## src/rtl/pipeline_hazard_ctrl_pkg.sv

```systemverilog
// -----------------------------------------------------------------------------
// pipeline_hazard_ctrl_pkg
// Shared definitions for the pipeline hazard controller:
//   - hz_state_e             : controller FSM state encoding
//   - DEFAULT_TIMEOUT_CYCLES : default freeze-length limit before a hang is declared
//   - load_use_hazard()      : load-use detection between ID/EX and IF/ID
// -----------------------------------------------------------------------------
package pipeline_hazard_ctrl_pkg;

  typedef enum logic [1:0] {
    ST_RUN    = 2'd0,
    ST_FREEZE = 2'd1,
    ST_HUNG   = 2'd2
  } hz_state_e;

  localparam int unsigned DEFAULT_TIMEOUT_CYCLES = 256;

  // A load in ID/EX whose destination is read by the instruction in IF/ID.
  // x0 is hardwired to zero, so it never creates a dependency.
  function automatic logic load_use_hazard(
    input logic       memread,
    input logic [4:0] rd,
    input logic [4:0] rs1,
    input logic [4:0] rs2
  );
    return memread && (rd != 5'd0) && ((rd == rs1) || (rd == rs2));
  endfunction

endpackage

```

## src/rtl/pipeline_hazard_ctrl_sat_counter32.sv

```systemverilog
// -----------------------------------------------------------------------------
// sat_counter32
// 32-bit event counter that increments on every enabled clock edge and sticks
// at 0xFFFFFFFF instead of wrapping.
// Ports:
//   clk      : clock, rising edge
//   rst_n    : asynchronous active-low reset, clears the count
//   en_i     : count this cycle
//   count_o  : current count
// -----------------------------------------------------------------------------
module sat_counter32 (
  input  logic        clk,
  input  logic        rst_n,
  input  logic        en_i,
  output logic [31:0] count_o
);

  logic [31:0] count_q;
  logic [31:0] count_d;

  always_comb begin
    count_d = count_q;
    if (en_i && (count_q != 32'hFFFF_FFFF)) begin
      count_d = count_q + 32'd1;
    end
  end

  always_ff @(posedge clk or negedge rst_n) begin
    if (!rst_n) begin
      count_q <= 32'd0;
    end else begin
      count_q <= count_d;
    end
  end

  assign count_o = count_q;

endmodule

```

## src/rtl/pipeline_hazard_ctrl.sv

```systemverilog
// -----------------------------------------------------------------------------
// pipeline_hazard_ctrl
// Hazard/stall/flush controller for a 5-stage pipeline. Handles data-memory
// back-pressure (whole-pipe freeze), taken branches (IF/ID + ID/EX flush) and
// load-use hazards (one-cycle stall with bubble). A freeze that lasts
// TIMEOUT_CYCLES cycles is declared hung and only reset recovers it.
//
// Ports:
//   clk            : pipeline clock, rising edge
//   reset          : asynchronous active-low reset
//   IDEX_MemRead   : ID/EX instruction is a load
//   IDEX_rd        : ID/EX destination register
//   IFID_rs1/rs2   : IF/ID source registers
//   branch_taken   : EX-stage branch/jump resolved taken
//   dmem_busy      : data memory cannot complete this cycle
//   PCWrite        : PC load enable
//   IFID_stall     : hold IF/ID
//   IFID_flush     : flush IF/ID
//   IDEX_flush     : bubble into ID/EX
//   pipe_freeze    : hold ID/EX, EX/MEM, MEM/WB
//   stall_cycles   : saturating count of cycles with PCWrite=0
//   flush_events   : saturating count of cycles with IFID_flush=1
//   timeout_err    : sticky freeze-timeout flag
//   dbg_state_o    : current FSM state (hz_state_e encoding)
//
// Handshake/timing: every control output is combinational from the registered
// state and the current-cycle inputs; counters and state update on the rising
// edge that ends the cycle the outputs describe.
// -----------------------------------------------------------------------------
module pipeline_hazard_ctrl
  import pipeline_hazard_ctrl_pkg::*;
#(
  parameter int unsigned TIMEOUT_CYCLES = DEFAULT_TIMEOUT_CYCLES
) (
  input  logic        clk,
  input  logic        reset,
  input  logic        IDEX_MemRead,
  input  logic [4:0]  IDEX_rd,
  input  logic [4:0]  IFID_rs1,
  input  logic [4:0]  IFID_rs2,
  input  logic        branch_taken,
  input  logic        dmem_busy,
  output logic        PCWrite,
  output logic        IFID_stall,
  output logic        IFID_flush,
  output logic        IDEX_flush,
  output logic        pipe_freeze,
  output logic [31:0] stall_cycles,
  output logic [31:0] flush_events,
  output logic        timeout_err,
  output logic [1:0]  dbg_state_o
);

  // Freeze counter must hold TIMEOUT_CYCLES itself; never narrower than 8 bits.
  localparam int CW_RAW = $clog2(TIMEOUT_CYCLES + 1);
  localparam int CW     = (CW_RAW < 8) ? 8 : CW_RAW;

  localparam logic [CW:0] TMO_LIMIT = (CW + 1)'(TIMEOUT_CYCLES);
  // With a limit of 0 or 1 the very first busy cycle already exhausts it.
  localparam bit FIRST_CYCLE_TIMES_OUT = (TIMEOUT_CYCLES <= 1);

  hz_state_e      state_q;
  logic [CW-1:0]  frz_cnt_q;
  logic           timeout_q;

  logic           load_use;
  logic           hold_frozen;
  logic [CW:0]    frz_inc;

  assign load_use = load_use_hazard(IDEX_MemRead, IDEX_rd, IFID_rs1, IFID_rs2);

  // HUNG always freezes; FREEZE freezes only while memory is still busy. When
  // FREEZE sees busy drop, this cycle is evaluated with RUN rules below.
  assign hold_frozen = (state_q == ST_HUNG) ||
                       ((state_q == ST_FREEZE) && dmem_busy);

  assign frz_inc = {1'b0, frz_cnt_q} + {{CW{1'b0}}, 1'b1};

  // ---------------------------------------------------------------------------
  // Control outputs
  // ---------------------------------------------------------------------------
  always_comb begin
    PCWrite     = 1'b1;
    IFID_stall  = 1'b0;
    IFID_flush  = 1'b0;
    IDEX_flush  = 1'b0;
    pipe_freeze = 1'b0;
    if (hold_frozen || dmem_busy) begin
      // Memory back-pressure beats everything, including a taken branch.
      PCWrite     = 1'b0;
      IFID_stall  = 1'b1;
      pipe_freeze = 1'b1;
    end else if (branch_taken) begin
      // The flush removes the dependent instruction, so any load-use is moot.
      IFID_flush  = 1'b1;
      IDEX_flush  = 1'b1;
    end else if (load_use) begin
      PCWrite     = 1'b0;
      IFID_stall  = 1'b1;
      IDEX_flush  = 1'b1;
    end
  end

  // ---------------------------------------------------------------------------
  // FSM: state, freeze-length counter and sticky timeout flag
  // ---------------------------------------------------------------------------
  always_ff @(posedge clk or negedge reset) begin
    if (!reset) begin
      state_q   <= ST_RUN;
      frz_cnt_q <= '0;
      timeout_q <= 1'b0;
    end else begin
      case (state_q)
        ST_RUN: begin
          if (dmem_busy) begin
            frz_cnt_q <= CW'(1);
            if (FIRST_CYCLE_TIMES_OUT) begin
              state_q   <= ST_HUNG;
              timeout_q <= 1'b1;
            end else begin
              state_q   <= ST_FREEZE;
            end
          end
        end
        ST_FREEZE: begin
          if (dmem_busy) begin
            // Counter stays below the limit while in FREEZE, so frz_inc fits.
            frz_cnt_q <= frz_inc[CW-1:0];
            if (frz_inc >= TMO_LIMIT) begin
              state_q   <= ST_HUNG;
              timeout_q <= 1'b1;
            end
          end else begin
            state_q   <= ST_RUN;
            frz_cnt_q <= '0;
          end
        end
        ST_HUNG: begin
          // Only reset leaves HUNG.
          timeout_q <= 1'b1;
        end
        default: begin
          state_q   <= ST_RUN;
          frz_cnt_q <= '0;
        end
      endcase
    end
  end

  assign timeout_err = timeout_q;
  assign dbg_state_o = state_q;

  // ---------------------------------------------------------------------------
  // Event counters
  // ---------------------------------------------------------------------------
  sat_counter32 u_stall_cnt (
    .clk     (clk),
    .rst_n   (reset),
    .en_i    (~PCWrite),
    .count_o (stall_cycles)
  );

  sat_counter32 u_flush_cnt (
    .clk     (clk),
    .rst_n   (reset),
    .en_i    (IFID_flush),
    .count_o (flush_events)
  );

endmodule

```

## config.mk

```make
export PLATFORM = asap7
export DESIGN_NAME = pipeline_hazard_ctrl
export DESIGN_NICKNAME = d
export VERILOG_FILES = /design/src/rtl/pipeline_hazard_ctrl_pkg.sv /design/src/rtl/pipeline_hazard_ctrl_sat_counter32.sv /design/src/rtl/pipeline_hazard_ctrl.sv
export SDC_FILE = /design/constraint.sdc
export NUM_CORES = 1
export LEC_CHECK = 0
export BUFFER_PORTS_ARGS = -buffer_cell BUFx2_ASAP7_75t_R
export CAP_MARGIN = 20
export CORE_UTILIZATION = 55
export CORNER = BC
export DETAILED_ROUTE_END_ITERATION = 7
export PLACE_DENSITY = 0.81
export SYNTH_ARGS = -nofsm -noshare
export SYNTH_HDL_FRONTEND = slang
export SYNTH_SLANG_ARGS = --single-unit
```

## constraint.sdc

```tcl
# times in ps, capacitances in fF
create_clock -name clk -period 330 [get_ports clk]
set_input_delay 33 -clock clk [delete_from_list [all_inputs] [get_ports clk]]
set_output_delay 33 -clock clk [all_outputs]
set_load 2 [all_outputs]
```

==> qor.csv, run 1 <==
stage,metric,value,unit
clock_network,postcts setup bufs,0,
floorplan,Core Box Area,107.5,um^2
logic_synthesis,xor/xnor share of the synthesized area,0.1487,
worst_setup_path,WP data required,364,ps
floorplan,die area,157.0,um^2
logic_synthesis,post-synthesis compound-gate area fraction,0.08893,
finish,Final #Nets,586,
logic_synthesis,largest family of logic cells by synthesized area,simple AND/OR/NAND/NOR gates,
routing,DRC,0,
clock_network,"Reg clk slew, reported paths",27,ps
finish,fillers,553,
clock_network,Clock Latency Late Sink,48,ps
clock_network,CTS max path bufs,2,
floorplan,DIE HEIGHT,12.53,um
routing,Antenna Nets Post-Route,0,
clock_network,htree depth,3,
power,power per standard cell area,6586,mW/mm^2
floorplan,site row count,38,
logic_synthesis,share of the synthesized area in the top cell type,0.4724,
grt,grt total ovfl,0,
clock_network,CTS Hold Bufs,1,
clock_network,CTS sink cnt,76,
outcome,status,"complete, no violations",
finish,final core utilization,0.6853,
finish,diodes inserted,0,
placement,placed instance area,72.10,um^2
timing,Rel. slew slack,0.5228,
timing,minimum clock period,287.8,ps
finish,"commonest non-fill, non-tap cells in the layout","BUFx2, DFFASRHQNx1, TIEHIx1",
timing,clock skew after layout,4.477,ps
clock_network,post_cts resized,0,
routing,Vias per Instance,6.614,
grt,vias in the first global route,3958,
logic_synthesis,Syn Inst Count,399,
timing,RSZ-0062 raised after global routing,no,
floorplan,Starting Density,0.5674,
worst_setup_path,r2r worst-path depth,5,
finish,Layout area overhead,20.77,%
routing,DRT iter0 DRCs,144,
logic_synthesis,Yosys reg bits,76,
power,Pleak,41.78,nW
logic_synthesis,simple-gate share of the synthesized area,0.2168,
placement,post-DP HPWL,866.4,um
grt,Total GRT Usage,0.09151,
finish,final instance area,73.66,um^2
placement,dpl cells,630,
timing,Least-Margin Pin Slew,152.7,ps
worst_setup_path,Worst Path Arrival,322,ps
logic_synthesis,Synth Cell Area,60.99,um^2
timing,Final Slew Violations,0,
worst_setup_path,Setup crit start kind,flip-flop,
timing,period utilization,0.8720,
grt,largest net degree at the start of global routing,45,
logic_synthesis,"Avg Cell Area, Syn",0.1529,um^2
routing,WL final,1.115,mm
logic_synthesis,Yosys Warn Count,1,
power,worst vdd ir,2799,uV
routing,DR WL/cell,1.723,um
logic_synthesis,Synth area leader,DFFASRHQNx1,
timing,TNS Setup,0,ps
placement,Port Buf Inserts,91,
logic_synthesis,"top cells by area, synth","DFFASRHQNx1, XNOR2x2, INVx1, OR5x1, OR3x1",
logic_synthesis,Yosys cell types,34,
routing,first drt pass iteration count,4,
placement,gpl congestion,0.5401,
worst_setup_path,worst-path fanout max,9,
timing,final hold violations,0,
logic_synthesis,post-synthesis sequential area ratio,0.4724,
worst_setup_path,Setup CP Type,reg2reg,
run,Max Cap Viol,0,
logic_synthesis,adder-cell share of the synthesized area,0,
finish,"commonest non-fill, non-tap cell in the layout",BUFx2,
finish,Final Non-Filler Cells,647,
routing,Vias,4279,
worst_setup_path,CP endpoint kind,flip-flop,
floorplan,io pins,92,
worst_hold_path,Hold Crit Class,in2async,
grt,global-route wire length before repair,1.850,mm
floorplan,Die W,12.53,um
timing,max frequency,3475,MHz
timing,Finish-stage setup viols,0,
clock_network,CTS buffer count,9,
finish,share of layout cells above drive strength 1,0.3468,
clock_network,CTS tree,built,
power,Pwr Total,485.1,uW
clock_network,Root Buffer,BUFx2,
[layer usage]
metal | track usage | routed length [um]
M7 | 0 | 0
M6 | 0 | 0
M5 | 0.02962 | 47
M4 | 0.03490 | 134
M3 | 0.1719 | 533
M2 | 0.2181 | 400
[flip-flops by register name, summed over array words and instances (netlist names)]
signal	flops
timeout_err	1
frz_cnt_q	9
u_flush_cnt.count_o	32
dbg_state_o	2
u_stall_cnt.count_o	32
[final timing paths]
kind                       slack [ps]                    start                      end
max                                42   u_stall_cnt.count_o[1]  u_stall_cnt.count_o[25]
min                                 7                    reset   u_flush_cnt.count_o[3]
max reg2reg                        42   u_stall_cnt.count_o[1]  u_stall_cnt.count_o[25]
min reg2reg                        41  u_stall_cnt.count_o[31]  u_stall_cnt.count_o[31]
max in group asynchronous         250                    reset  u_stall_cnt.count_o[22]
min in group clk                    9                dmem_busy           dbg_state_o[0]
[stage by stage]
step           setup WS, ps  hold WS, ps
6_report              42.24        6.573
5_1_grt               31.28        4.931
4_1_cts               43.29        7.372
3_5_place_dp          48.69        41.41
3_3_place_gp          52.87        39.58
2_1_floorplan         67.39        16.10
[critical path, cell delays in order, from the launching register on]
cell	delay [ps]
DFFASRHQNx1	59
OR5x1	54
OR4x1	49
OR5x1	59
OR5x1	41
XNOR2x1	10
[area by class of cell]
type                    count  area [um^2]  share of cell area
clock buffers              13        1.254             0.01702
clock inverters             3       0.2333            0.003167
inverters                  74        3.251             0.04414
multi-input cells         236        27.72              0.3763
flip-flops and latches     76        28.81              0.3911
well taps                  76        2.216             0.03009
tie cells                  76        3.324             0.04513
repair buffers             93        6.853             0.09303
[where the power goes]
| group | total (mW) | switching, mW | internal, mW |
|---|---|---|---|
| registers | 0.246 | 0 | 0.246 |
| logic | 0.0316 | 0.0201 | 0.0115 |
| clock network | 0.207 | 0.121 | 0.0862 |
[Yosys cell counts (all sizes together)]
cell type  instances
DFFASRHQN         76
INV               74
XNOR2             46
OR3               27
OR4               23
OR5               19
NOR2              16
OA21              16
OAI21             13
AO21              12
BUF               12
OR2               10
XOR2              10
NOR3               9
AND3               8
AND2               6
NAND2              6
AOI21              4
AND4               3
NAND3              2
OAI22              2
AND5               1
AO211              1
AO32               1
OA211              1
TIEHI              1
[logic make-up (layout without fill, tap and decap cells)]
kind of cell,after synthesis,after routing
xor+xnor,56,56
buf+inv,86,183
other cells,1,76
flops,76,76
simple gates,130,130
compound gates,50,50
Note: power is estimated with default switching activity, not from simulation.
==> run 2: changes to the inputs <==
SKIP_CTS_REPAIR_TIMING = 1   (was not set)
SYNTH_HIERARCHICAL = 1   (was not set)
SYNTH_MINIMUM_KEEP_SIZE = 0   (was not set)
clock period = 320 ps   (was 330 ps; I/O delays follow)
==> run 2 against run 1 <==
Effect of this change:
- cell area up 4.3%
- non-clock buffer count up 6
- sequential share of layout area down 1.6 points
- critical path depth up 4
- wire length up 16%
==> qor.csv, run 2 <==
stage,metric,value,unit,change
outcome,status,"complete, no violations",,
worst_setup_path,Buffers & Inverters on Critical Path,3,,+3
finish,"commonest non-fill, non-tap cells in the layout","BUFx2, DFFASRHQNx1, TIEHIx1",,
timing,minimum clock period,272.5,ps,-15.28 ps
floorplan,io pins,92,,unchanged
logic_synthesis,Yosys Warn Count,34,,+33
floorplan,site row count,39,,+2.6%
clock_network,CTS buffer count,9,,unchanged
routing,DR WL/cell,1.881,um,+9.1%
clock_network,CTS sink cnt,76,,unchanged
worst_hold_path,hold endpoint,frz_cnt_q[2],,
grt,Total GRT Usage,0.09628,,+0.004764
finish,Final #Nets,626,,+6.8%
logic_synthesis,Synth area leader,DFFASRHQNx1,,
power,Pleak,39.77,nW,-4.8%
worst_setup_path,"most used cell, CP",INVx1,,
finish,Layout area overhead,21.10,%,
timing,final worst slack,47.53,ps,+5.284 ps
routing,Vias,4823,,+13%
power,worst vdd ir,4840,uV,+73%
logic_synthesis,Synth Cell Area,63.42,um^2,+4.0%
worst_setup_path,Crit Reg-Reg Endpoint,u_flush_cnt/count_o[29],,
grt,global-route wire length before repair,2.075,mm,+12%
timing,final hold violations,0,,unchanged
worst_setup_path,crit-path max cell delay,54,ps,-5 ps
routing,DRC,0,,unchanged
worst_setup_path,Setup CP Type,reg2reg,,
worst_setup_path,CP max stage cell,DFFASRHQNx1,,
timing,Final Slew Violations,0,,unchanged
logic_synthesis,Post-synth ARST share,1.000,,unchanged
grt,vias in the first global route,4477,,+13%
placement,gpl congestion,0.5531,,+2.4%
worst_hold_path,Hold Crit Class,in2reg,,
finish,"commonest non-fill, non-tap cell in the layout",BUFx2,,
worst_setup_path,WP data required,353,ps,-11 ps
clock_network,CTS max path bufs,2,,unchanged
routing,DRT iter0 DRCs,115,,-20%
timing,Least-Margin Pin Slew,106.3,ps,-46.44 ps
finish,diodes inserted,0,,unchanged
worst_setup_path,worst-path fanout max,10,,+1
logic_synthesis,Syn Inst Count,438,,+9.8%
timing,period utilization,0.8515,,-0.02051
placement,pre-CTS setup slack,45.90,ps,-2.788 ps
finish,share of layout cells above drive strength 1,0.3126,,-0.03416
placement,placed instance area,75.03,um^2,+4.1%
timing,final hold slack,6.274,ps,-0.2991 ps
logic_synthesis,most frequent cell after synthesis,DFFASRHQNx1,,
logic_synthesis,share of the synthesized area in the top cell type,0.4543,,-0.01814
clock_network,Root Buffer,BUFx4,,
worst_setup_path,CP endpoint kind,flip-flop,,
worst_setup_path,startpoint of the worst register-to-register path,dbg_state_o[1],,
worst_setup_path,CP cell instances,INVx1 > AO21x1 > INVx1 > AND2x2 > INVx1 > OR2x2 > OR2x2 > OR5x1 > XNOR2x2,,
finish,final instance area,76.81,um^2,+4.3%
worst_setup_path,Worst Path Arrival,306,ps,-16 ps
timing,max frequency,3670,MHz,+5.6%
timing,Rel. slew slack,0.6679,,+0.1451
routing,Antenna Nets Post-Route,0,,unchanged
worst_hold_path,WHS Path Cells,3,,
placement,post-DP HPWL,1.004,mm,+16%
logic_synthesis,"Avg Cell Area, Syn",0.1448,um^2,-5.3%
routing,first drt pass iteration count,4,,unchanged
grt,largest net degree at the start of global routing,47,,+4.4%
timing,Finish-stage setup viols,0,,unchanged
timing,RSZ-0062 raised after global routing,no,,
grt,grt total ovfl,0,,unchanged
power,power per standard cell area,12540,mW/mm^2,+90%
clock_network,"Reg clk slew, reported paths",18,ps,-9 ps
floorplan,Core Box Area,112.6,um^2,+4.7%
worst_setup_path,Setup crit start kind,flip-flop,,
worst_setup_path,r2r worst-path depth,9,,+4
clock_network,Clock Latency Late Sink,47,ps,about the same
logic_synthesis,post-synthesis sequential area ratio,0.4543,,-0.01814
logic_synthesis,Yosys cell types,31,,-8.8%
floorplan,Die W,12.74,um,+1.7%
floorplan,die area,162.3,um^2,+3.3%
logic_synthesis,Post-synth top flop,DFFASRHQNx1,,
worst_setup_path,CP top delay family,simple AND/OR/NAND/NOR gates,,
placement,Port Buf Inserts,91,,unchanged
routing,WL final,1.296,mm,+16%
worst_hold_path,worst hold start,dmem_busy,,
clock_network,CTS tree,built,,
floorplan,DIE HEIGHT,12.74,um,+1.7%
floorplan,Starting Density,0.5633,,-0.004090
timing,TNS Setup,0,ps,unchanged
timing,clock skew after layout,3.315,ps,-1.163 ps
run,Max Cap Viol,0,,unchanged
logic_synthesis,"top cells by area, synth","DFFASRHQNx1, OR4x1, XNOR2x2, INVx1, OR3x1",,
logic_synthesis,most frequent cells after synthesis,"DFFASRHQNx1, INVx1, OR4x1",,
clock_network,htree depth,3,,unchanged
routing,Vias per Instance,7.000,,+5.8%
worst_setup_path,R2R Setup Slk,48,ps,+5 ps
logic_synthesis,Yosys reg bits,76,,unchanged
## run 2: stage by stage
stage               utilization  cells  total power, mW
CTS                      0.6816    688           0.9657
detailed placement       0.6664    672           0.7295
floorplan                     -    511           0.6315
global route             0.6822    689           0.9926
finish                   0.6822    689           0.9631
global placement         0.6664    672           0.7249
## run 2: logic make-up after synthesis
group           Yosys count  share of synthesized area
flops                    76                     0.4543
buf+inv                  87                    0.06805
simple gates            167                     0.2593
other cells               3                   0.002069
compound gates           64                     0.1122
xor+xnor                 41                     0.1041
## run 2: how the worst max path moves through the flow
stage	endpoint	slack, ps	from	depth (start not counted)
final	u_flush_cnt/count_o[29]	48	dbg_state_o[1]	9
after global routing	u_flush_cnt/count_o[29]	39	dbg_state_o[1]	9
after CTS	u_flush_cnt/count_o[29]	50	dbg_state_o[1]	9
after detailed placement	u_stall_cnt/count_o[29]	46	IDEX_rd[2]	10
after global placement	u_stall_cnt/count_o[29]	49	IDEX_rd[2]	10
after floorplan	u_flush_cnt/count_o[29]	41	dbg_state_o[1]	11
## run 2: routing by layer
layer	vias to the layer above	wire, um	GRT usage	part of all wire
M6	0	0	0	0
M5	0	51	0.03278	0.039
M3	361	666	0.1997	0.51
M7	-	0	0	0
M2	2607	435	0.2095	0.34
M4	71	143	0.03027	0.11
M1	1784	-	-	-
## run 2: power by group
group | leakage (nW) | switching [mW] | internal (mW)
Clock | 1.32 | 0.126 | 0.115
Combinational | 29.7 | 0.145 | 0.149
Sequential | 8.76 | 0.0729 | 0.356
## run 2: tightest hold or removal path, stage by stage
cell and delay, ps:
BUFx2 14, AOI21x1 6, AO32x1 14
## run 2: area by class of cell
type / count / area [um^2]
tie cells: 76 / 3.324
well taps: 78 / 2.274
clock inverters: 3 / 0.2333
flip-flops and latches: 76 / 28.81
fillers: 614 / 35.78
repair buffers: 99 / 7.377
inverters: 72 / 3.149
clock buffers: 13 / 1.473
multi-input cells: 272 / 30.17
==> run 3: changes to the inputs <==
TNS_END_PERCENT = 1   (was not set)
clock period = 330 ps   (was 320 ps; I/O delays follow)
==> run 3 against run 2 <==
Effect of this change:
- non-clock buffer count fell by 2
- critical path type unchanged
- clock power down 3%
- via count up 0.62%
- register-to-register slack better by 8 ps
- die area did not move
- core utilization down 0.14 points
- count of clock-buffer cells in the layout stayed put
- power decreased by 3.5%
- cell area decreased by 0.21%
- global-route usage increased by 0.056 points
- highest routed layer unchanged
- maximum frequency fell by 0.59%
==> qor.csv, run 3 (synthesis results as in run 2) <==
stage,metric,value,unit,change
outcome,status,"complete, no violations",,
routing,M3 wire length,646,um,-3.0%
worst_setup_path,WP data required,364,ps,+10 ps
grt,global-route wire length before repair,2.093,mm,+0.87%
grt,largest net degree at the start of global routing,47,,unchanged
worst_setup_path,r2r worst-path depth,9,,unchanged
floorplan,DIE HEIGHT,12.74,um,unchanged
routing,DRT iter0 DRCs,109,,-5.2%
worst_setup_path,CP Launch Point,dbg_state_o[1],,
worst_setup_path,CP endpoint kind,flip-flop,,
routing,first drt pass iteration count,4,,unchanged
finish,Final #Nets,624,,-0.32%
floorplan,Core Box Area,112.6,um^2,unchanged
worst_setup_path,Setup CP Type,reg2reg,,
clock_network,Clock Latency Late Sink,47,ps,about the same
floorplan,Die W,12.74,um,unchanged
routing,WL final,1.279,mm,-1.3%
clock_network,"Reg clk slew, reported paths",17,ps,about the same
routing,Vias,4853,,+0.62%
grt,grt total ovfl,0,,unchanged
floorplan,io pins,92,,unchanged
floorplan,die area,162.3,um^2,unchanged
clock_network,CTS tree,built,,
worst_hold_path,Hold Crit Class,in2async,,
grt,Total GRT Usage,0.09684,,+0.0005644
timing,Finish-stage setup viols,0,,unchanged
timing,max frequency,3648,MHz,-0.59%
power,worst vdd ir,4616,uV,-4.6%
timing,clock skew after layout,3.097,ps,-0.2182 ps
placement,gpl congestion,0.5583,,+0.94%
timing,final hold violations,0,,unchanged
finish,share of layout cells above drive strength 1,0.3103,,-0.002257
routing,Max Used Layer,M5,,
power,Pleak,39.66,nW,-0.27%
worst_setup_path,Worst Path Arrival,308,ps,+2 ps
placement,post-DP HPWL,992.6,um,-1.1%
worst_setup_path,worst-path fanout max,10,,unchanged
timing,Final Slew Violations,0,,unchanged
routing,DR WL/cell,1.862,um,-1.0%
floorplan,Starting Density,0.5633,,unchanged
routing,Vias per Instance,7.064,,+0.91%
timing,minimum clock period,274.1,ps,+1.619 ps
power,power per standard cell area,12120,mW/mm^2,-3.3%
clock_network,htree depth,3,,unchanged
worst_setup_path,R2R Setup Slk,56,ps,+8 ps
finish,diodes inserted,0,,unchanged
worst_setup_path,startpoint of the worst register-to-register path,dbg_state_o[1],,
routing,routed wl M4,141,um,-1.4%
worst_setup_path,Setup crit start kind,flip-flop,,
clock_network,Root Buffer,BUFx4,,
worst_setup_path,Setup crit end,u_flush_cnt/count_o[29],,
timing,period utilization,0.8306,,-0.02090
finish,"commonest non-fill, non-tap cell in the layout",BUFx2,,
timing,RSZ-0062 raised after global routing,no,,
clock_network,CTS buffer count,9,,unchanged
run,Max Cap Viol,0,,unchanged
floorplan,site row count,39,,unchanged
power,Pwr Total,929.1,uW,-3.5%
worst_setup_path,Crit Reg-Reg Endpoint,u_flush_cnt/count_o[29],,
clock_network,CTS max path bufs,2,,unchanged
finish,Layout area overhead,20.85,%,
routing,Antenna Nets Post-Route,0,,unchanged
finish,"commonest non-fill, non-tap cells in the layout","BUFx2, DFFASRHQNx1, TIEHIx1",,
grt,vias in the first global route,4501,,+0.54%
clock_network,CTS sink cnt,76,,unchanged
routing,DRC,0,,unchanged
timing,Rel. slew slack,0.6720,,+0.004131
timing,Least-Margin Pin Slew,105.0,ps,-1.322 ps
routing,M2 Wirelength,432,um,-0.69%
placement,Port Buf Inserts,91,,unchanged
timing,TNS Setup,0,ps,unchanged
run 3: layer usage:
metal	global-route usage	vias up
M1	-	1778
M2	0.2114	2632
M3	0.1956	372
M4	0.03076	71
M5	0.03908	0
M6	0	0
M7	0	-
run 3: layout make-up:
class | count | area [um^2]
well taps | 78 | 2.274
multi-input cells | 272 | 30.17
repair buffers | 97 | 7.217
clock inverters | 3 | 0.2333
fillers | 612 | 35.94
flip-flops and latches | 76 | 28.81
inverters | 72 | 3.149
tie cells | 76 | 3.324
clock buffers | 13 | 1.473
run 3: per-stage QoR:
| step | util | cell area (um^2) | hold WS, ps | instances | setup slack [ps] |
|---|---|---|---|---|---|
| floorplan | - | 66.62 | 16.10 | 511 | 51.37 |
| global placement | 0.6656 | 74.94 | 42.02 | 671 | 58.18 |
| detailed placement | 0.6656 | 74.94 | 42.93 | 671 | 53.57 |
| CTS | 0.6808 | 76.65 | 0.4069 | 687 | 58.25 |
| global route | 0.6808 | 76.65 | 0.7634 | 687 | 46.53 |
| finish | 0.6808 | 76.65 | 0.6805 | 687 | 55.91 |
run 3: worst min path at each step:
| stage | from | end | slack [ps] | depth (start not counted) |
|---|---|---|---|---|
| after floorplan | reset | dbg_state_o[0] | 16 | 0 |
| after global placement | frz_cnt_q[7] | frz_cnt_q[7] | 42 | 1 |
| after detailed placement | frz_cnt_q[7] | frz_cnt_q[7] | 43 | 1 |
| after CTS | reset | u_flush_cnt/count_o[16] | 0.4 | 1 |
| after global routing | reset | u_flush_cnt/count_o[16] | 0.8 | 1 |
| final | reset | u_flush_cnt/count_o[16] | 0.7 | 1 |
run 3: worst max-delay path, stage by stage, from the launching register on:
cell and delay, ps:
DFFASRHQNx1 54, INVx1 16, AO21x1 29, INVx1 14, AND2x2 20, INVx1 14
OR2x2 29, OR2x2 21, OR5x1 37, XNOR2x2 23
run 3: power by group:
group          switching [mW]  internal, mW  total [mW]
clock                   0.122         0.112       0.233
combinational           0.135         0.141       0.276
sequential             0.0749         0.345       0.420
total                   0.331         0.598       0.929
